The PDK used here is IHP SG13G2 with a modified .lib file: the timing, capacitance and power values were changed, while the .lef, .gds and wire RC files are unchanged. All results below are for the modified .lib, and differ from what the original PDK gives.

$ cat config.mk
export PLATFORM = ihp-sg13g2
export DESIGN_NAME = keypad_scanner
export DESIGN_NICKNAME = d
export VERILOG_FILES = /design/src/rtl/keypad_scanner.sv
export SDC_FILE = /design/constraint.sdc
export NUM_CORES = 1
export LEC_CHECK = 0
export BUFFER_PORTS_ARGS = -buffer_cell sg13g2_buf_2
export CAP_MARGIN = 20
export CORE_MARGIN = 20
export CORE_UTILIZATION = 46
export DETAILED_ROUTE_END_ITERATION = 8
export GPL_ROUTABILITY_DRIVEN = 0
export LIB_FILES = /design/modified/sg13g2_stdcell_typ_1p20V_25C.lib
export PLACE_DENSITY = 0.66
export SLEW_MARGIN = 20
export SYNTH_ARGS = -nofsm -noshare
export SYNTH_HDL_FRONTEND = slang
export SYNTH_SLANG_ARGS = --single-unit
$ cat constraint.sdc
create_clock -name clk -period 2 [get_ports clk]
set_input_delay 0.3 -clock clk [delete_from_list [all_inputs] [get_ports clk]]
set_output_delay 0.3 -clock clk [all_outputs]
set_load 0.005 [all_outputs]
$ cat src/rtl/keypad_scanner.sv
// Row-scanning matrix keypad controller: drives one active-low row at a time,
// debounces press and release of a single key and reports its scan code.
module keypad_scanner #(
  parameter int ROWS            = 4,
  parameter int COLS            = 4,
  parameter int SCAN_CYCLES     = 4,
  parameter int DEBOUNCE_CYCLES = 8,
  parameter int CODE_W          = $clog2(ROWS * COLS)
) (
  input  logic              clk,
  input  logic              rst,
  input  logic [COLS-1:0]   kc,
  output logic [ROWS-1:0]   kr,
  output logic              press,
  output logic [CODE_W-1:0] scan_code,
  output logic              key_valid
);

  localparam int RW = $clog2(ROWS);
  localparam int CW = $clog2(COLS);
  localparam int DW = (SCAN_CYCLES > 1) ? $clog2(SCAN_CYCLES) : 1;
  localparam int BW = (DEBOUNCE_CYCLES > 1) ? $clog2(DEBOUNCE_CYCLES) : 1;

  localparam logic [DW-1:0]   DWELL_LAST = DW'(SCAN_CYCLES - 1);
  localparam logic [BW-1:0]   DEB_LAST   = BW'(DEBOUNCE_CYCLES - 1);
  localparam logic [RW-1:0]   ROW_LAST   = RW'(ROWS - 1);
  localparam logic [ROWS-1:0] KR_RESET   = {{(ROWS-1){1'b1}}, 1'b0};

  typedef enum logic [1:0] {
    SCAN,
    DEBOUNCE_P,
    HELD,
    DEBOUNCE_R
  } state_e;

  state_e            state_q, state_d;
  logic [RW-1:0]     row_q, row_d;
  logic [ROWS-1:0]   kr_q, kr_d;
  logic [DW-1:0]     dwell_q, dwell_d;
  logic [BW-1:0]     cnt_q, cnt_d;
  logic [CW-1:0]     cand_col_q, cand_col_d;
  logic [COLS-1:0]   cand_pat_q, cand_pat_d;
  logic              entered_q, entered_d;
  logic              press_q, press_d;
  logic [CODE_W-1:0] scan_code_q, scan_code_d;
  logic              key_valid_q, key_valid_d;

  logic [COLS-1:0]   low_bits;
  logic              col_single;
  logic [CW-1:0]     low_col;
  logic [RW-1:0]     row_nxt;
  logic [ROWS-1:0]   kr_nxt;
  logic [CODE_W-1:0] code;

  // Exactly one column low is a one-hot test on the inverted sense lines.
  always_comb begin
    low_bits   = ~kc;
    col_single = (low_bits != '0) && ((low_bits & (low_bits - 1'b1)) == '0);
    low_col    = '0;
    for (int unsigned c = 0; c < COLS; c++) begin
      if (low_bits[c]) low_col = CW'(c);
    end
  end

  always_comb begin
    row_nxt = (row_q == ROW_LAST) ? '0 : row_q + 1'b1;
    kr_nxt  = '1;
    for (int unsigned r = 0; r < ROWS; r++) begin
      kr_nxt[r] = (row_nxt != RW'(r));
    end
    code = CODE_W'(int'(row_q) * COLS + int'(cand_col_q));
  end

  always_comb begin
    state_d     = state_q;
    row_d       = row_q;
    kr_d        = kr_q;
    dwell_d     = dwell_q;
    cnt_d       = cnt_q;
    cand_col_d  = cand_col_q;
    cand_pat_d  = cand_pat_q;
    entered_d   = 1'b0;
    press_d     = press_q;
    scan_code_d = scan_code_q;
    key_valid_d = 1'b0;

    // Accepted-key outputs are registered off the first cycle spent in HELD.
    if (entered_q) begin
      key_valid_d = 1'b1;
      press_d     = 1'b1;
      scan_code_d = code;
    end

    unique case (state_q)
      SCAN: begin
        if (dwell_q == DWELL_LAST) begin
          dwell_d = '0;
          if (col_single) begin
            state_d    = DEBOUNCE_P;
            cnt_d      = '0;
            cand_col_d = low_col;
            cand_pat_d = kc;
          end else begin
            row_d = row_nxt;
            kr_d  = kr_nxt;
          end
        end else begin
          dwell_d = dwell_q + 1'b1;
        end
      end
      DEBOUNCE_P: begin
        if (kc == cand_pat_q) begin
          if (cnt_q == DEB_LAST) begin
            state_d   = HELD;
            entered_d = 1'b1;
          end else begin
            cnt_d = cnt_q + 1'b1;
          end
        end else begin
          state_d = SCAN;
          dwell_d = '0;
        end
      end
      HELD: begin
        if (kc[cand_col_q]) begin
          state_d = DEBOUNCE_R;
          cnt_d   = '0;
        end
      end
      DEBOUNCE_R: begin
        if (!kc[cand_col_q]) begin
          state_d = HELD;
        end else if (cnt_q == DEB_LAST) begin
          state_d = SCAN;
          press_d = 1'b0;
          row_d   = row_nxt;
          kr_d    = kr_nxt;
          dwell_d = '0;
        end else begin
          cnt_d = cnt_q + 1'b1;
        end
      end
      default: state_d = SCAN;
    endcase
  end

  always_ff @(posedge clk) begin
    if (rst) begin
      state_q     <= SCAN;
      row_q       <= '0;
      kr_q        <= KR_RESET;
      dwell_q     <= '0;
      cnt_q       <= '0;
      cand_col_q  <= '0;
      cand_pat_q  <= '1;
      entered_q   <= 1'b0;
      press_q     <= 1'b0;
      scan_code_q <= '0;
      key_valid_q <= 1'b0;
    end else begin
      state_q     <= state_d;
      row_q       <= row_d;
      kr_q        <= kr_d;
      dwell_q     <= dwell_d;
      cnt_q       <= cnt_d;
      cand_col_q  <= cand_col_d;
      cand_pat_q  <= cand_pat_d;
      entered_q   <= entered_d;
      press_q     <= press_d;
      scan_code_q <= scan_code_d;
      key_valid_q <= key_valid_d;
    end
  end

  assign kr        = kr_q;
  assign press     = press_q;
  assign scan_code = scan_code_q;
  assign key_valid = key_valid_q;

endmodule
$ cat ihp-sg13g2_excerpts/config.mk
# Excerpt of ihp-sg13g2/config.mk
# A value set with ?= is a default, which the design's own settings replace.
export DONT_USE_CELLS += \
sg13g2_lgcp_1 \
sg13g2_sighold \
sg13g2_slgcp_1 \
sg13g2_dfrbp_2
export CORE_MARGIN ?= 17.5
export PLACE_DENSITY ?= 0.65
export MIN_ROUTING_LAYER    ?= Metal2
export MAX_ROUTING_LAYER    ?= Metal5
$ cat ihp-sg13g2_excerpts/tech.lef
# Excerpt of ihp-sg13g2/lef/sg13g2_tech.lef
LAYER Metal1
  TYPE ROUTING ;
  DIRECTION HORIZONTAL ;
  PITCH 0.42 ;
  WIDTH 0.16 ;
END Metal1
LAYER Metal2
  TYPE ROUTING ;
  DIRECTION VERTICAL ;
  PITCH 0.48 ;
  WIDTH 0.20 ;
END Metal2
LAYER Metal3
  TYPE ROUTING ;
  DIRECTION HORIZONTAL ;
  PITCH 0.42 ;
  WIDTH 0.20 ;
END Metal3
LAYER Metal4
  TYPE ROUTING ;
  DIRECTION VERTICAL ;
  PITCH 0.48 ;
  WIDTH 0.20 ;
END Metal4
LAYER Metal5
  TYPE ROUTING ;
  DIRECTION HORIZONTAL ;
  PITCH 0.42 ;
  WIDTH 0.20 ;
END Metal5
# Excerpt of ihp-sg13g2/lef/sg13g2_stdcell.lef
SITE CoreSite
  CLASS CORE ;
  SIZE 0.48 BY 3.78 ;
END CoreSite
$ cat ihp-sg13g2_excerpts/setRC.tcl
# Excerpt of ihp-sg13g2/setRC.tcl
# Resistance in kohm and capacitance in pF, per um of wire. Final timing uses extracted values instead.
set_layer_rc -layer Metal2 -resistance 2.53519E-03 -capacitance 1.69121E-04
set_layer_rc -layer Metal3 -resistance 1.54329E-03 -capacitance 1.82832E-04
set_layer_rc -layer Metal4 -resistance 6.31424E-04 -capacitance 1.66454E-04
set_layer_rc -layer Metal5 -resistance 6.84051E-04 -capacitance 8.57431E-05
set_wire_rc -signal -resistance 2.07259E-03 -capacitance 1.73072E-04
set_wire_rc -clock -resistance 2.48603E-03 -capacitance 1.44812E-04
$ cat ihp-sg13g2_excerpts/modified/cells.lib
/* Modified .lib (not the original IHP SG13G2 values) */
/* Excerpt of the modified library that the flow read. It holds, for a selection of cell families,
   the type with the most instances after synthesis (run 1). Some cells of the worst setup path
   after synthesis (run 1) are included. Some of that path's arcs have their delay table, with only
   the index points near the path's slews and loads. Where several tables fit an arc's edges, the
   slowest sets its delay; tables that set no delay on this path are left out. Further tables are
   examples, with their first few index points only. Everything else is left out. */
/* /design/modified/sg13g2_stdcell_typ_1p20V_25C.lib (modified) */
library (sg13g2_stdcell_typ_1p20V_25C) {
  delay_model : table_lookup;
  capacitive_load_unit (1,pf);
  leakage_power_unit : "1pW";
  time_unit : "1ns";
  voltage_unit : "1V";
  nom_voltage : 1.2;
  power_lut_template (POWER_7x7ds1) {
    variable_1 : input_transition_time;
    variable_2 : total_output_net_capacitance;
  }
  lu_table_template (TIMING_DELAY_7x7ds1) {
    variable_1 : input_net_transition;
    variable_2 : total_output_net_capacitance;
  }
  power_lut_template (passive_POWER_7x1ds1) {
    variable_1 : input_transition_time;
  }
  cell (sg13g2_a21oi_1) {
    area : 9.072;
    cell_leakage_power : 178.584;
    pin (Y) {
      direction : "output";
      function : "!((A1*A2)+B1)";
      max_capacitance : 0.3;
      internal_power () {
        related_pin : "B1";
        rise_power (POWER_7x7ds1) {
          index_1 ("0.0186, 0.0966, 0.174");
          index_2 ("0.001, 0.0234");
          values ( \
            "0.00182997, 0.00219508", \
            "0.00178146, 0.00199201", \
            "0.00190712, 0.00192954" \
          );
        }
      }
    }
    pin (A1) {
      direction : "input";
      capacitance : 0.00449074;
    }
    pin (A2) {
      direction : "input";
      capacitance : 0.00454374;
    }
    pin (B1) {
      direction : "input";
      capacitance : 0.00428865;
    }
  }
  cell (sg13g2_a21oi_2) {
    area : 14.5152;
    pin (Y) {
      direction : "output";
      function : "!((A1*A2)+B1)";
      max_capacitance : 0.6;
      timing () {
        related_pin : "A1";
        timing_sense : negative_unate;
        timing_type : combinational;
        cell_rise (TIMING_DELAY_7x7ds1) {
          index_1 ("0.0966, 0.174");
          index_2 ("0.001, 0.0468, 0.078");
          values ( \
            "0.0713358, 0.223547, 0.319945", \
            "0.085054, 0.252302, 0.349913" \
          );
        }
      }
    }
    pin (A1) {
      direction : "input";
      capacitance : 0.00866143;
    }
    pin (A2) {
      direction : "input";
      capacitance : 0.00905962;
    }
    pin (B1) {
      direction : "input";
      capacitance : 0.00840376;
    }
  }
  cell (sg13g2_and2_1) {
    area : 9.072;
    cell_leakage_power : 207.791;
    pin (X) {
      direction : "output";
      function : "(A*B)";
      max_capacitance : 0.3;
      timing () {
        related_pin : "B";
        timing_sense : positive_unate;
        timing_type : combinational;
        cell_rise (TIMING_DELAY_7x7ds1) {
          index_1 ("0.0186, 0.0966");
          index_2 ("0.001, 0.0234");
          values ( \
            "0.0949583, 0.187207", \
            "0.136388, 0.229695" \
          );
        }
      }
    }
    pin (A) {
      direction : "input";
      capacitance : 0.0030765;
    }
    pin (B) {
      direction : "input";
      capacitance : 0.00306871;
    }
  }
  cell (sg13g2_buf_1) {
    area : 7.2576;
    cell_leakage_power : 113.627;
    pin (X) {
      direction : "output";
      function : "A";
      max_capacitance : 0.3;
    }
    pin (A) {
      direction : "input";
      capacitance : 0.00344035;
    }
  }
  cell (sg13g2_buf_4) {
    area : 14.5152;
    pin (X) {
      direction : "output";
      function : "A";
      max_capacitance : 1.2;
      timing () {
        related_pin : "A";
        timing_sense : positive_unate;
        timing_type : combinational;
        cell_rise (TIMING_DELAY_7x7ds1) {
          index_1 ("0.0186, 0.0966");
          index_2 ("0.001, 0.0936");
          values ( \
            "0.0864525, 0.178696", \
            "0.137326, 0.231012" \
          );
        }
      }
    }
    pin (A) {
      direction : "input";
      capacitance : 0.00562727;
    }
  }
  cell (sg13g2_dfrbpq_1) {
    area : 48.9888;
    cell_leakage_power : 775.984;
    pin (Q) {
      direction : "output";
      function : "IQ";
      max_capacitance : 0.3;
      timing () {
        related_pin : "CLK";
        timing_sense : non_unate;
        timing_type : rising_edge;
        cell_rise (TIMING_DELAY_7x7ds1) {
          index_1 ("0.0186, 0.0966, 0.174");
          index_2 ("0.001, 0.0234");
          values ( \
            "0.156312, 0.221556", \
            "0.193883, 0.259702", \
            "0.219552, 0.28525" \
          );
        }
      }
    }
    pin (CLK) {
      direction : "input";
      capacitance : 0.00332362;
      internal_power () {
        rise_power (passive_POWER_7x1ds1) {
          index_1 ("0.0186, 0.0966, 0.174");
          values ( \
            "0.00839557, 0.00810198, 0.00812204" \
          );
        }
      }
    }
    pin (D) {
      direction : "input";
      capacitance : 0.00170354;
    }
    pin (RESET_B) {
      direction : "input";
      capacitance : 0.00610399;
    }
    ff (IQ,IQN) {
      clear : "RESET_B'";
      clocked_on : "CLK";
      next_state : "D";
    }
  }
  cell (sg13g2_inv_1) {
    area : 5.4432;
    cell_leakage_power : 111.516;
    pin (Y) {
      direction : "output";
      function : "!(A)";
      max_capacitance : 0.3;
      timing () {
        related_pin : "A";
        timing_sense : negative_unate;
        timing_type : combinational;
        cell_rise (TIMING_DELAY_7x7ds1) {
          index_1 ("0.0186, 0.0966");
          index_2 ("0.001, 0.0234");
          values ( \
            "0.0318753, 0.13159", \
            "0.0617418, 0.197437" \
          );
        }
      }
    }
    pin (A) {
      direction : "input";
      capacitance : 0.00306817;
    }
  }
  cell (sg13g2_mux2_1) {
    area : 18.144;
    pin (X) {
      direction : "output";
      function : "(!S*A0)+(S*A1)";
      max_capacitance : 0.3;
      timing () {
        related_pin : "S";
        timing_sense : negative_unate;
        timing_type : combinational;
        when : "(A0 * !A1)";
        cell_fall (TIMING_DELAY_7x7ds1) {
          index_1 ("0.0186, 0.0966, 0.174, 0.3294");
          index_2 ("0.001, 0.0234, 0.039");
          values ( \
            "0.170487, 0.251761, 0.296198", \
            "0.21155, 0.292736, 0.337323", \
            "0.237717, 0.318758, 0.363528", \
            "0.275252, 0.356408, 0.401055" \
          );
        }
      }
    }
    pin (A0) {
      direction : "input";
      capacitance : 0.00291958;
    }
    pin (A1) {
      direction : "input";
      capacitance : 0.00302884;
    }
    pin (S) {
      direction : "input";
      capacitance : 0.00530283;
    }
  }
  cell (sg13g2_mux4_1) {
    area : 38.1024;
    cell_leakage_power : 669.564;
    pin (X) {
      direction : "output";
      function : "(A0*(!S0*!S1))+(A1*(S0*!S1))+(A2*(!S0*S1))+(A3*(S0*S1))";
      max_capacitance : 0.3;
    }
    pin (A0) {
      direction : "input";
      capacitance : 0.00292152;
    }
    pin (A1) {
      direction : "input";
      capacitance : 0.00289773;
    }
    pin (A2) {
      direction : "input";
      capacitance : 0.0029201;
    }
    pin (A3) {
      direction : "input";
      capacitance : 0.00298495;
    }
    pin (S0) {
      direction : "input";
      capacitance : 0.00866122;
    }
    pin (S1) {
      direction : "input";
      capacitance : 0.00526895;
    }
  }
  cell (sg13g2_nand2_1) {
    area : 7.2576;
    cell_leakage_power : 77.1833;
    pin (Y) {
      direction : "output";
      function : "!(A*B)";
      max_capacitance : 0.3;
      internal_power () {
        related_pin : "B";
        rise_power (POWER_7x7ds1) {
          index_1 ("0.0186, 0.0966");
          index_2 ("0.001, 0.0234, 0.039");
          values ( \
            "0.00105498, 0.00113478, 0.00112143", \
            "0.000972477, 0.00106115, 0.00106396" \
          );
        }
      }
    }
    pin (A) {
      direction : "input";
      capacitance : 0.00303023;
    }
    pin (B) {
      direction : "input";
      capacitance : 0.00312703;
    }
  }
  cell (sg13g2_nand2_2) {
    area : 10.8864;
    pin (Y) {
      direction : "output";
      function : "!(A*B)";
      max_capacitance : 0.6;
      timing () {
        related_pin : "B";
        timing_sense : negative_unate;
        timing_type : combinational;
        cell_fall (TIMING_DELAY_7x7ds1) {
          index_1 ("0.0186, 0.0966");
          index_2 ("0.001, 0.0468");
          values ( \
            "0.039577, 0.157158", \
            "0.0676795, 0.200781" \
          );
        }
      }
    }
    pin (A) {
      direction : "input";
      capacitance : 0.0058712;
    }
    pin (B) {
      direction : "input";
      capacitance : 0.00599879;
    }
  }
  cell (sg13g2_nor2_1) {
    area : 7.2576;
    cell_leakage_power : 111.947;
    pin (Y) {
      direction : "output";
      function : "!(A+B)";
      max_capacitance : 0.3;
      timing () {
        related_pin : "A";
        timing_sense : negative_unate;
        timing_type : combinational;
        cell_rise (TIMING_DELAY_7x7ds1) {
          index_1 ("0.0186, 0.0966, 0.174");
          index_2 ("0.001, 0.0234, 0.039");
          values ( \
            "0.0453037, 0.18675, 0.283712", \
            "0.0708594, 0.220363, 0.317651", \
            "0.0847454, 0.249692, 0.34822" \
          );
        }
      }
    }
    pin (A) {
      direction : "input";
      capacitance : 0.00437858;
    }
    pin (B) {
      direction : "input";
      capacitance : 0.00420345;
    }
  }
  cell (sg13g2_o21ai_1) {
    area : 9.072;
    cell_leakage_power : 176.03;
    pin (Y) {
      direction : "output";
      function : "!((A1+A2)*B1)";
      max_capacitance : 0.3;
      timing () {
        related_pin : "A1";
        timing_sense : negative_unate;
        timing_type : combinational;
        cell_rise (TIMING_DELAY_7x7ds1) {
          index_1 ("0.0186, 0.0966, 0.174");
          index_2 ("0.001, 0.0234");
          values ( \
            "0.062831, 0.210209", \
            "0.0896274, 0.24067", \
            "0.107051, 0.266739" \
          );
        }
      }
    }
    pin (A1) {
      direction : "input";
      capacitance : 0.00374242;
    }
    pin (A2) {
      direction : "input";
      capacitance : 0.00370807;
    }
    pin (B1) {
      direction : "input";
      capacitance : 0.00356269;
    }
  }
  cell (sg13g2_or4_1) {
    area : 14.5152;
    cell_leakage_power : 119.145;
    pin (X) {
      direction : "output";
      function : "(A+B+C+D)";
      max_capacitance : 0.3;
      timing () {
        related_pin : "A";
        timing_sense : positive_unate;
        timing_type : combinational;
        cell_rise (TIMING_DELAY_7x7ds1) {
          index_1 ("0.0186, 0.0966, 0.174");
          index_2 ("0.001, 0.0234");
          values ( \
            "0.0587685, 0.119356", \
            "0.0962481, 0.156703", \
            "0.122147, 0.183676" \
          );
        }
      }
    }
    pin (A) {
      direction : "input";
      capacitance : 0.00287251;
    }
    pin (B) {
      direction : "input";
      capacitance : 0.00277184;
    }
    pin (C) {
      direction : "input";
      capacitance : 0.00273547;
    }
    pin (D) {
      direction : "input";
      capacitance : 0.00264434;
    }
  }
  cell (sg13g2_tiehi) {
    area : 7.2576;
    cell_leakage_power : 52.2595;
    pin (L_HI) {
      direction : "output";
      function : "1";
    }
  }
  cell (sg13g2_xor2_1) {
    area : 14.5152;
    cell_leakage_power : 336.367;
    pin (X) {
      direction : "output";
      function : "(A^B)";
      max_capacitance : 0.3;
      timing () {
        related_pin : "A";
        timing_sense : non_unate;
        timing_type : combinational;
        cell_rise (TIMING_DELAY_7x7ds1) {
          index_1 ("0.0186, 0.0966");
          index_2 ("0.001, 0.0234, 0.039");
          values ( \
            "0.0927874, 0.301254, 0.444032", \
            "0.137997, 0.353552, 0.496795" \
          );
        }
      }
    }
    pin (A) {
      direction : "input";
      capacitance : 0.00683687;
    }
    pin (B) {
      direction : "input";
      capacitance : 0.00611138;
    }
  }
}
# results with the modified .lib
# == Word level (Yosys, flattened, before mapping) ==
# Cells that the tools add are included.
# classes
shift,0
reduce_logical,13
addsub,5
n_mux,41
order_cmp,1
mul,0
n_eq_ne,20
div_mod_pow,0
n_bitwise,4
# ops
cell,n
two-way mux 2 bit,17
"inequality test 2 bit, second input constant",10
two-way mux 3 bit,6
two-way mux 4 bit,4
AND reduction 5 bit,3
one-hot mux 3 bit (4 select lines),1
"equality test 2 bit, second input constant",4
two-way mux 1 bit,8
one-hot mux 2 bit (4 select lines),1
one-hot mux 4 bit (2 select lines),1
"inequality test 3 bit, second input constant",2
one-hot mux 2 bit (3 select lines),1
"adder 2 x 1 -> 2 bit, second input constant",2
adder 4 x 2 -> 4 bit,1
bitwise AND 4 bit,1
equality test 4 bit,1
zero test 4 bit,1
NOT 4 bit,1
one-hot mux 2 bit (2 select lines),1
AND reduction 4 bit,1
nonzero test 2 bit,2
nonzero test 4 bit,1
"subtractor 4 x 1 -> 4 bit, second input constant",1
"adder 3 x 1 -> 3 bit, second input constant",1
other kinds (11),12
# word_totals
latchBits,0
register_bits,26
rom_bits,0
mem_count,0
mem_bits_rw,0
inputBits,6

# == Depth between registers and ports, before layout ==
# Gate-level depths: netlist (run 1).
# depth
ltp_word,8
ltp_mapped,7
ltp_nobuf,5

# == Least setup slack after synthesis (run 1) ==
# No wires, ideal clock.
# synth_path
kind,input port to flip-flop
from,in kc[2]
to,reg row_q[1]
cell_stages,6
arrival_time_ps,1216
path_buffers,1
required_time_ps,1875
path_slack_ps,659
cell_sequence,mux4_1 -> and2_1 -> buf_4 -> nand2_2 -> a21oi_2 -> mux2_1
# synth_between
elab_chain_len,7
# synth_lines
element,line_no,text
start: declaration,12,"input logic [COLS-1:0] kc,"
NOT 4 bit,57,low_bits = ~kc;
subtractor 4 x 1 -> 4 bit,58,col_single = (low_bits != '0) && ((low_bits & (low_bits - 1'b1)) == '0);
bitwise AND 4 bit,58,
zero test 4 bit,58,
logical AND 1 bit,58,
inequality test 2 bit (no line),-,
AND reduction 5 bit (no line) *,-,
end signal: assignment,162,row_q <= row_d;
end: declaration,37,"logic [RW-1:0] row_q, row_d;"
# Every way passes the cells marked *; elsewhere a longest branch is shown, timed or not. The select of a mux whose other input is x is not followed.
# A chain may end at the register's enable or synchronous reset.

# == Worst setup path after layout (run 1) ==
# layout_path
from,reg state_q[0]
to,reg cand_pat_q[2]
# layout_between
elab_chain_len,2
# layout_lines
element,line_no,text
start: declaration,36,"state_e state_q, state_d;"
start signal: assignment,161,state_q <= state_d;
zero test 2 bit,94,unique case (state_q)
AND reduction 3 bit (no line),-,
end signal: assignment,167,cand_pat_q <= cand_pat_d;
end: declaration,42,"logic [COLS-1:0] cand_pat_q, cand_pat_d;"
# Every way passes these cells.

# == Use of the excerpt's cells after synthesis (run 1) ==
# synth_cell_usage
cell,n,total_area_um2
dfrbpq_1,26,1273.7
nand2_1,13,94.3
a21oi_1,12,108.9
nor2_1,11,79.8
o21ai_1,9,81.6
and2_1,7,63.5
xor2_1,5,72.6
buf_1,4,29.0
inv_1,4,21.8
buf_4,2,29.0
or4_1,2,29.0
mux4_1,1,38.1
mux2_1,1,18.1
a21oi_2,1,14.5
nand2_2,1,10.9
tiehi,1,7.3
other types (15),54,558.7
total,154,2531.0

# == Cell delays on the worst setup path before layout (run 1) ==
# No wires, ideal clock.
# synth_path_start
kind,input port to flip-flop
input_arrival_ns,0.3000
# synth_arcs
cell,arc,edge_in_out,input_slew_ns,output_load_pF,arc_delay_ns,out_arrival_ns
mux4_1,A2 -> X,rise -> rise,0.0000,0.0076,0.1944,0.4944
and2_1,B -> X,rise -> rise,0.0650,0.0059,0.1398,0.6342
buf_4,A -> X,rise -> rise,0.0519,0.0265,0.1338,0.7680
nand2_2,B -> Y,rise -> fall,0.0543,0.0223,0.1105,0.8785
a21oi_2,A1 -> Y,fall -> rise,0.1048,0.0143,0.1174,0.9959
mux2_1,S -> X,rise -> fall,0.1143,0.0017,0.2201,1.2160
# synth_path_end
arrival_time_ns,1.2160
required_time_ns,1.8750
path_slack_ns,0.6590

# results with the modified .lib
==> flow_summary.toml, run 1 <==
[outcome]
status = "finished clean"

[grt]
grt_pass1_wl_um = 6340
globalRoutemetal2Util = 0.121
use_metal4 = 0
grt_max_degree = 9
globalRouteTotalUtil = 0.0450
grt_antenna_before_repair = 0
busiest_layer = "Metal2"
grt_pass1_vias = 1132
grt_overflow_total = 0
grt_use_metal3 = 0.0659

[cts]
h-tree-depth = 2
path_clk_slew_ns = 0.07
cts_buffers = 5
cts_resized = 0
cts_tree = "done"
postCtsSetupBuffers = 0
insertion_delay_ns = 0.26
cts_sinks = 26
cts_root_buffer = "buf_4"
clockBufferDepth = 2
ctsHoldBuffers = 0

[sta]
rsz0062_at_grt = "no"
tightest_slew_ns = 0.308
max_freq_mhz = 641
final.setup_skew_ns = 0.00434
hold_viol = 0
period_minus_slack_ns = 1.56
drv_fanout = 0
setup_tns_ns = 0
post-route-period-util = 0.780
max_slew_margin = 0.877
slew_viol_final = 0
setup_viol = 0

[yosys]
avgSynthCellArea_um2 = 16.4
yosysTopAreaCell = "dfrbpq_1"
ys.flop_type = "dfrbpq_1"
ys_ff_latch = 26
yosysTopAreaCellShare = 0.503
ys_seq_area_frac = 0.503
synth.distinct_cells = 31
netlist_instances = 154
synthTopCellsByArea = "dfrbpq_1, a21oi_1, nand2_1"
netlist_area_um2 = 2530
yosys_warnings = 1

[pwr]
ir_drop_v = 0.00178
power_density_nw_per_um2 = 271
p_total_mw = 0.790
p_leak_nw = 142

[min_path]
min_path_type = "input pin to register"

[final_layout]
nFillCells = 281
area_delta_synth_final_pct = 15.3
num_antenna_cells = 0
drive_above_1_share = 0.119
fin_cells = 201
final_nets = 207

[floorplanning]
die_y_um = 114
dieWidth_um = 114
initial_utilization = 0.503
die-area_um2 = 13000
taps = 0
core_area_um2 = 5030
ios = 16
rows = 18

[setup_path]
critPathMaxFanout = 8
arrival_ns = 1.69
required_ns = 2.13
path_class = "register to register"
crit_chain = "buf_1 > inv_1 > nand2b_1 > a21oi_1 > buf_1 > nand2b_1 > nand3_1"
startpoint_type = "register"
critPathSlowestCell = "dfrbpq_1"
slowest_delay_ns = 0.26
endpoint_kind = "register"

[routing]
wl_um = 3890
ant_nets = 0
via_per_inst = 5.54
wire_per_inst_um = 19.4
vias = 1114
drt_pass1_iterations = 4
drc = 0
drtIter0Drc = 84

[place]
dp.cells = 194
hpwl_um = 2990
numPortBuffers = 15

[flow_run]
cap_violations = 0
==> cells by family (layout without fill, tap and decap cells) <==
group / after synthesis / after routing / synth area share
other: 1 / 26 / 0.00287
multiplexers: 2 / 2 / 0.0222
AND/OR/NAND/NOR: 82 / 82 / 0.303
buffers and inverters: 11 / 33 / 0.0351
XOR/XNOR: 5 / 5 / 0.0287
flip-flops: 26 / 26 / 0.503
AO/OA/AOI/OAI: 27 / 27 / 0.105
==> cell usage in the layout, fill, tap and decap left out <==
master / netlist / final
or2_1: 1 / 1
and3_1: 4 / 4
nor2_1: 11 / 11
a21oi_1: 12 / 12
mux4_1: 1 / 1
a221oi_1: 1 / 1
nand2_1: 13 / 13
and4_1: 1 / 1
a21o_1: 1 / 1
nand3b_1: 2 / 2
nand2b_1: 10 / 10
and2_1: 7 / 7
a22oi_1: 3 / 3
nor3_1: 8 / 8
nand4_1: 4 / 4
and4_2: 1 / 1
buf_1: 4 / 9
buf_4: 2 / 5
dfrbpq_1: 26 / 26
inv_1: 4 / 4
nor2b_1: 6 / 6
buf_2: 1 / 15
or4_1: 2 / 2
nor4_2: 1 / 1
tiehi: 1 / 26
nand3_1: 10 / 10
a21oi_2: 1 / 1
mux2_1: 1 / 1
o21ai_1: 9 / 9
nand2_2: 1 / 1
xor2_1: 5 / 5
==> synthesized netlist by cell type (5+ instances only) <==
| cell | n |
|---|---|
| dfrbpq_1 | 26 |
| nand2b_1 | 10 |
| xor2_1 | 5 |
| nand3_1 | 10 |
| nor2b_1 | 6 |
| nor3_1 | 8 |
| a21oi_1 | 12 |
| and2_1 | 7 |
| nor2_1 | 11 |
| nand2_1 | 13 |
| o21ai_1 | 9 |
==> worst max-delay path: cells and delay by family (launching register included) <==
family          cells  cell delay, ns
buf+inv             3            0.62
flops               1            0.26
simple gates        3            0.33
compound gates      1            0.22
==> where the power goes <==
group	internal (mW)	switching [mW]	total, mW
Clock	0.0829	0.128	0.211
Combinational	0.0135	0.0369	0.0505
Sequential	0.524	0.00563	0.529
==> metal layers <==
layer	wire length, um	vias up
Metal1	-	624
Metal5	0	-
Metal4	67	0
Metal3	1610	10
Metal2	2210	480
==> area by class of cell <==
cell class / count / area, um2 / area share
clock buffer: 7 / 87.1 / 0.0298
inverter: 4 / 21.8 / 0.00746
multi-input combinational: 116 / 1160 / 0.398
sequential: 26 / 1270 / 0.436
tie: 26 / 189 / 0.0646
timing repair buffer: 22 / 187 / 0.0640
==> flip-flops by register name, summed over array words and instances (netlist names), 2 cells and up <==
register,count
cand_col_q,2
cand_pat_q,4
cnt_q,3
dwell_q,2
kr,4
row_q,2
scan_code,4
state_q,2
==> path summary, 6_finish.rpt <==
| kind | start | to | slack (ns) | depth (start not counted) |
|---|---|---|---|---|
| hold reg to reg | cnt_q[2] | cnt_q[2] | 0.34 | 2 |
| hold / removal | kc[1] | cand_pat_q[1] | 0.33 | 3 |
| setup / recovery | state_q[0] | cand_pat_q[2] | 0.44 | 7 |
| setup reg to reg | state_q[0] | cand_pat_q[2] | 0.44 | 7 |
==> stage by stage <==
step | area (um2) | setup slack [ns] | hold slack (ns) | utilization
floorplan | 2710 | 0.659 | 0.299 | -
global placement | 2830 | 0.338 | 0.318 | 0.563
detailed placement | 2830 | 0.260 | 0.323 | 0.563
CTS | 2920 | 0.433 | 0.323 | 0.580
global route | 2920 | 0.301 | 0.320 | 0.580
finish | 2920 | 0.441 | 0.334 | 0.580
No activity file was read; power rests on OpenSTA's default activity.
==> run 2, diff against run 1 <==
==> constraint.sdc (replaced) <==
create_clock -name clk -period 1.6 [get_ports clk]
set_input_delay 0.24 -clock clk [delete_from_list [all_inputs] [get_ports clk]]
set_output_delay 0.24 -clock clk [all_outputs]
set_load 0.005 [all_outputs]
# results with the modified .lib
==> flow_summary.toml, run 2 (same netlist as run 1, synthesis figures left out) <==
[min_path]
hold_end = "cand_pat_q[1]"
min_path_type = "input pin to register"
min-delay-start = "kc[1]"
min_path_cells = 3

[sta]
post-route-period-util = 0.914
final.setup_skew_ns = 0.00689
tightest_slew_ns = 0.258
setup_tns_ns = 0
drv_fanout = 0
rsz0062_at_grt = "no"
period_minus_slack_ns = 1.46
setup_viol = 0
hold_viol = 0
slew_viol_final = 0
max_freq_mhz = 684
max_slew_margin = 0.897

[routing]
wire_per_inst_um = 18.9
drc = 0
vias = 1164
wl_um = 3910
drt_pass1_iterations = 4
via_per_inst = 5.62
wl_metal3_um = 1660
drtIter0Drc = 36
ant_nets = 0
wl_metal2_um = 2120
wl_metal4_um = 133

[grt]
grt_pass1_vias = 1104
grt_overflow_total = 0
grt_antenna_before_repair = 0
use_metal4 = 0
grt_use_metal3 = 0.0653
busiest_layer = "Metal2"
globalRoutemetal2Util = 0.124
grt_pass1_wl_um = 6470
globalRouteTotalUtil = 0.0455
grt_max_degree = 9

[cts]
cts_root_buffer = "buf_4"
ctsHoldBuffers = 0
h-tree-depth = 2
postCtsSetupBuffers = 0
clockBufferDepth = 2
cts_buffers = 5
cts_resized = 0
insertion_delay_ns = 0.27
cts_sinks = 26
cts_tree = "done"
path_clk_slew_ns = 0.06

[setup_path]
critPathSlowestCell = "mux4_1"
endpoint_kind = "register"
rr_worst_depth = 5
startpoint_type = "register"
crit_family = "simple AND/OR/NAND/NOR gates"
crit_chain = "mux4_1 > and2_1 > a22oi_1 > nand4_1 > nand4_1"
critPathBufInv = 0
critPathMaxFanout = 6
worst_path_most_repeated_cell = "nand4_1"
arrival_ns = 1.60
required_ns = 1.74
rr_startpoint = "cand_col_q[0]"
path_class = "register to register"
slowest_delay_ns = 0.34
ff2ff_setup_slack_ns = 0.14
r2r-end = "cnt_q[1]"

[pwr]
power_density_nw_per_um2 = 333
ir_drop_v = 0.00145
p_leak_nw = 143
p_total_mw = 0.987

[floorplanning]
initial_utilization = 0.503
dieWidth_um = 114
die_y_um = 114
die-area_um2 = 13000
core_area_um2 = 5030
ios = 16
rows = 18
taps = 0

[final_layout]
final_nets = 213
layout_common_cells = "dfrbpq_1, tiehi, buf_2"
area_delta_synth_final_pct = 17.1
drive_above_1_share = 0.121
num_antenna_cells = 0
fin_cells = 207
final-seq-area_um2 = 1270
nFillCells = 267
multiInputGateArea_um2 = 1160
fin_area_um2 = 2960

[place]
hpwl_um = 3060
numPortBuffers = 15
dp.cells = 200
dpl_cell_area_um2 = 2880

[outcome]
status = "finished clean"

[flow_run]
cap_violations = 0
run 2: cell types whose count changed in the layout (fill, tap and decap cells not counted):
cell	delta
buf_1	+5
buf_2	+1
run 2: layout make-up:
| class | count | share of cell area |
|---|---|---|
| multi-input combinational | 116 | 0.392 |
| timing repair buffer | 28 | 0.0783 |
| sequential | 26 | 0.430 |
| tie | 26 | 0.0636 |
| clock buffer | 7 | 0.0294 |
| inverter | 4 | 0.00734 |
run 2: per-stage QoR:
step / hold slack, ns / setup slack (ns) / util
4_1_cts: 0.267 / 0.143 / 0.589
3_3_place_gp: 0.321 / 0.0566 / 0.572
5_1_grt: 0.262 / 0.0666 / 0.589
6_report: 0.273 / 0.138 / 0.589
3_5_place_dp: 0.333 / 0.0494 / 0.572
2_1_floorplan: 0.299 / 0.305 / -
run 2: where the power goes:
part / switching [mW] / internal (mW)
Combinational: 0.0454 / 0.0177
Sequential: 0.00672 / 0.655
Clock: 0.159 / 0.104
Total: 0.211 / 0.776
run 2: worst max-delay path by stage:
| stage | end | slack, ns | cells after the start | from |
|---|---|---|---|---|
| 6_report | cnt_q[1] | 0.14 | 5 | cand_col_q[0] |
| 5_1_grt | cnt_q[1] | 0.07 | 5 | cand_col_q[0] |
| 4_1_cts | cnt_q[1] | 0.14 | 5 | cand_col_q[0] |
| 3_5_place_dp | cand_pat_q[3] | 0.05 | 8 | kc[2] |
| 3_3_place_gp | cand_pat_q[0] | 0.06 | 8 | kc[2] |
| 2_1_floorplan | kr[0] | 0.31 | 7 | cand_col_q[0] |
run 2: layer usage:
metal / vias to the layer above / share of wire
Metal1: 636 / -
Metal5: - / 0
Metal4: 0 / 0.034
Metal2: 497 / 0.54
Metal3: 31 / 0.42
run 2: worst register-to-register path, stage by stage (launching register included):
cell and delay (ns):
dfrbpq_1 0.25, mux4_1 0.34, and2_1 0.22, a22oi_1 0.26
nand4_1 0.20, nand4_1 0.08
==> run 3, diff against run 2 <==
--- a/config.mk
+++ b/config.mk
@@ -7,7 +7,7 @@
 export LEC_CHECK = 0
 export BUFFER_PORTS_ARGS = -buffer_cell sg13g2_buf_2
 export CAP_MARGIN = 20
-export CORE_MARGIN = 20
+export CORE_MARGIN = 25
 export CORE_UTILIZATION = 46
 export DETAILED_ROUTE_END_ITERATION = 8
 export GPL_ROUTABILITY_DRIVEN = 0
@@ -17,3 +17,4 @@
 export SYNTH_ARGS = -nofsm -noshare
 export SYNTH_HDL_FRONTEND = slang
 export SYNTH_SLANG_ARGS = --single-unit
+export TNS_END_PERCENT = 5
# results with the modified .lib
==> flow_summary.toml, run 3 (same netlist as run 1, synthesis figures left out) <==
[pwr]
p_leak_nw = 152
netSwitchingFraction = 0.218
ir_drop_v = 0.00264
power_density_nw_per_um2 = 335
cellInternalPower_mw = 0.776
p_seq_frac = 0.667
p_total_mw = 0.992
comb_power_share = 0.064
clkPwrFrac = 0.269
power.net_switching_mw = 0.216

[grt]
grt_use_metal3 = 0.0599
globalRoutemetal2Util = 0.100
grt_overflow_total = 0
use_metal4 = 0
grt_pass1_wl_um = 6750
grt_antenna_before_repair = 0
grt_pass1_vias = 1167
busiest_layer = "Metal2"
grt_max_degree = 9
globalRouteTotalUtil = 0.0388

[final_layout]
layout_common_cells = "dfrbpq_1, tiehi, buf_2"
area_delta_synth_final_pct = 16.8
drive_above_1_share = 0.121
num_antenna_cells = 0
final_nets = 212

[cts]
cts_root_buffer = "buf_4"
ctsHoldBuffers = 0
cts_buffers = 5
insertion_delay_ns = 0.27
cts_resized = 0
path_clk_slew_ns = 0.07
clockBufferDepth = 2
h-tree-depth = 2
cts_tree = "done"
postCtsSetupBuffers = 0
cts_sinks = 26

[setup_path]
required_ns = 1.75
worst_path_most_repeated_cell = "nand4_1"
critPathSlowestCell = "mux4_1"
crit_family = "simple AND/OR/NAND/NOR gates"
crit_chain = "mux4_1 > and2_1 > a22oi_1 > nand4_1 > nand4_1"
slowest_delay_ns = 0.33
cp.depth = 5
path_class = "register to register"
arrival_ns = 1.59
startpoint_type = "register"
rr_worst_depth = 5
critPathMaxFanout = 6
critPathBufInv = 0
endpoint_kind = "register"

[min_path]
min_path_type = "input pin to register"
min_path_cells = 3

[sta]
rsz0062_at_grt = "no"
tightest_slew_ns = 0.265
timing.hold.ws_ns = 0.261
max_slew_margin = 0.894
hold_viol = 0
drv_fanout = 0
max_freq_mhz = 695
setup_tns_ns = 0
setup_viol = 0
slew_viol_final = 0
final.setup_skew_ns = 0.00572
period_minus_slack_ns = 1.44
post-route-period-util = 0.900

[routing]
ant_nets = 0
drt_pass1_iterations = 4
via_per_inst = 5.59
drc = 0
wire_per_inst_um = 19.8
vias = 1152
wl_um = 4090
drtIter0Drc = 51

[floorplanning]
die-area_um2 = 15400
ios = 16
die_y_um = 124
rows = 19
core_area_um2 = 5270
initial_utilization = 0.480
dieWidth_um = 124
taps = 0

[outcome]
status = "finished clean"

[place]
hpwl_um = 3220
numPortBuffers = 15

[flow_run]
cap_violations = 0
-- run 3: changes by cell type in the layout (fill, tap and decap cells not counted), sizes merged --
cell	before	now
buf	35	34
-- run 3: path summary, 6_finish.rpt --
path / from / end / slack [ns]
setup reg to reg: cand_col_q[0] / cnt_q[1] / 0.16
hold / removal: rst / kr[2] / 0.26
setup / recovery: cand_col_q[0] / cnt_q[1] / 0.16
hold reg to reg: scan_code[1] / scan_code[1] / 0.34
-- run 3: power by group through the flow --
stage | clock network (mW) | logic (mW) | registers (mW)
finish | 0.267 | 0.0638 | 0.661
global route | 0.300 | 0.0734 | 0.661
CTS | 0.280 | 0.0631 | 0.661
detailed placement | 0 | 0.0627 | 0.673
global placement | 0 | 0.0610 | 0.673
floorplan | 0 | 0.0429 | 0.671
-- run 3: routing by layer --
layer | share of wire | routed length (um)
Metal2 | 0.57 | 2330
Metal4 | 0.020 | 80
Metal5 | 0 | 0
Metal3 | 0.41 | 1680
-- run 3: final cells by class --
class / instances / area [um2]
clock buffers: 7 / 87.1
fillers: 309 / 2320
inverters: 4 / 21.8
multi-input cells: 116 / 1160
flip-flops and latches: 26 / 1270
tie cells: 26 / 189
repair buffers: 27 / 225
-- run 3: worst register-to-register path, stage delays in order (launching register included) --
cell and delay (ns):
dfrbpq_1 0.25, mux4_1 0.34, and2_1 0.21, a22oi_1 0.26, nand4_1 0.20, nand4_1 0.08
-- run 3: per-stage QoR --
stage	std cells	util	cell area, um2	setup slack, ns
after floorplan	179	-	2710	0.305
after global placement	199	0.544	2870	0.0472
after detailed placement	199	0.544	2870	0.0155
after CTS	206	0.561	2960	0.150
after global routing	206	0.561	2960	0.0416
final	206	0.561	2960	0.160
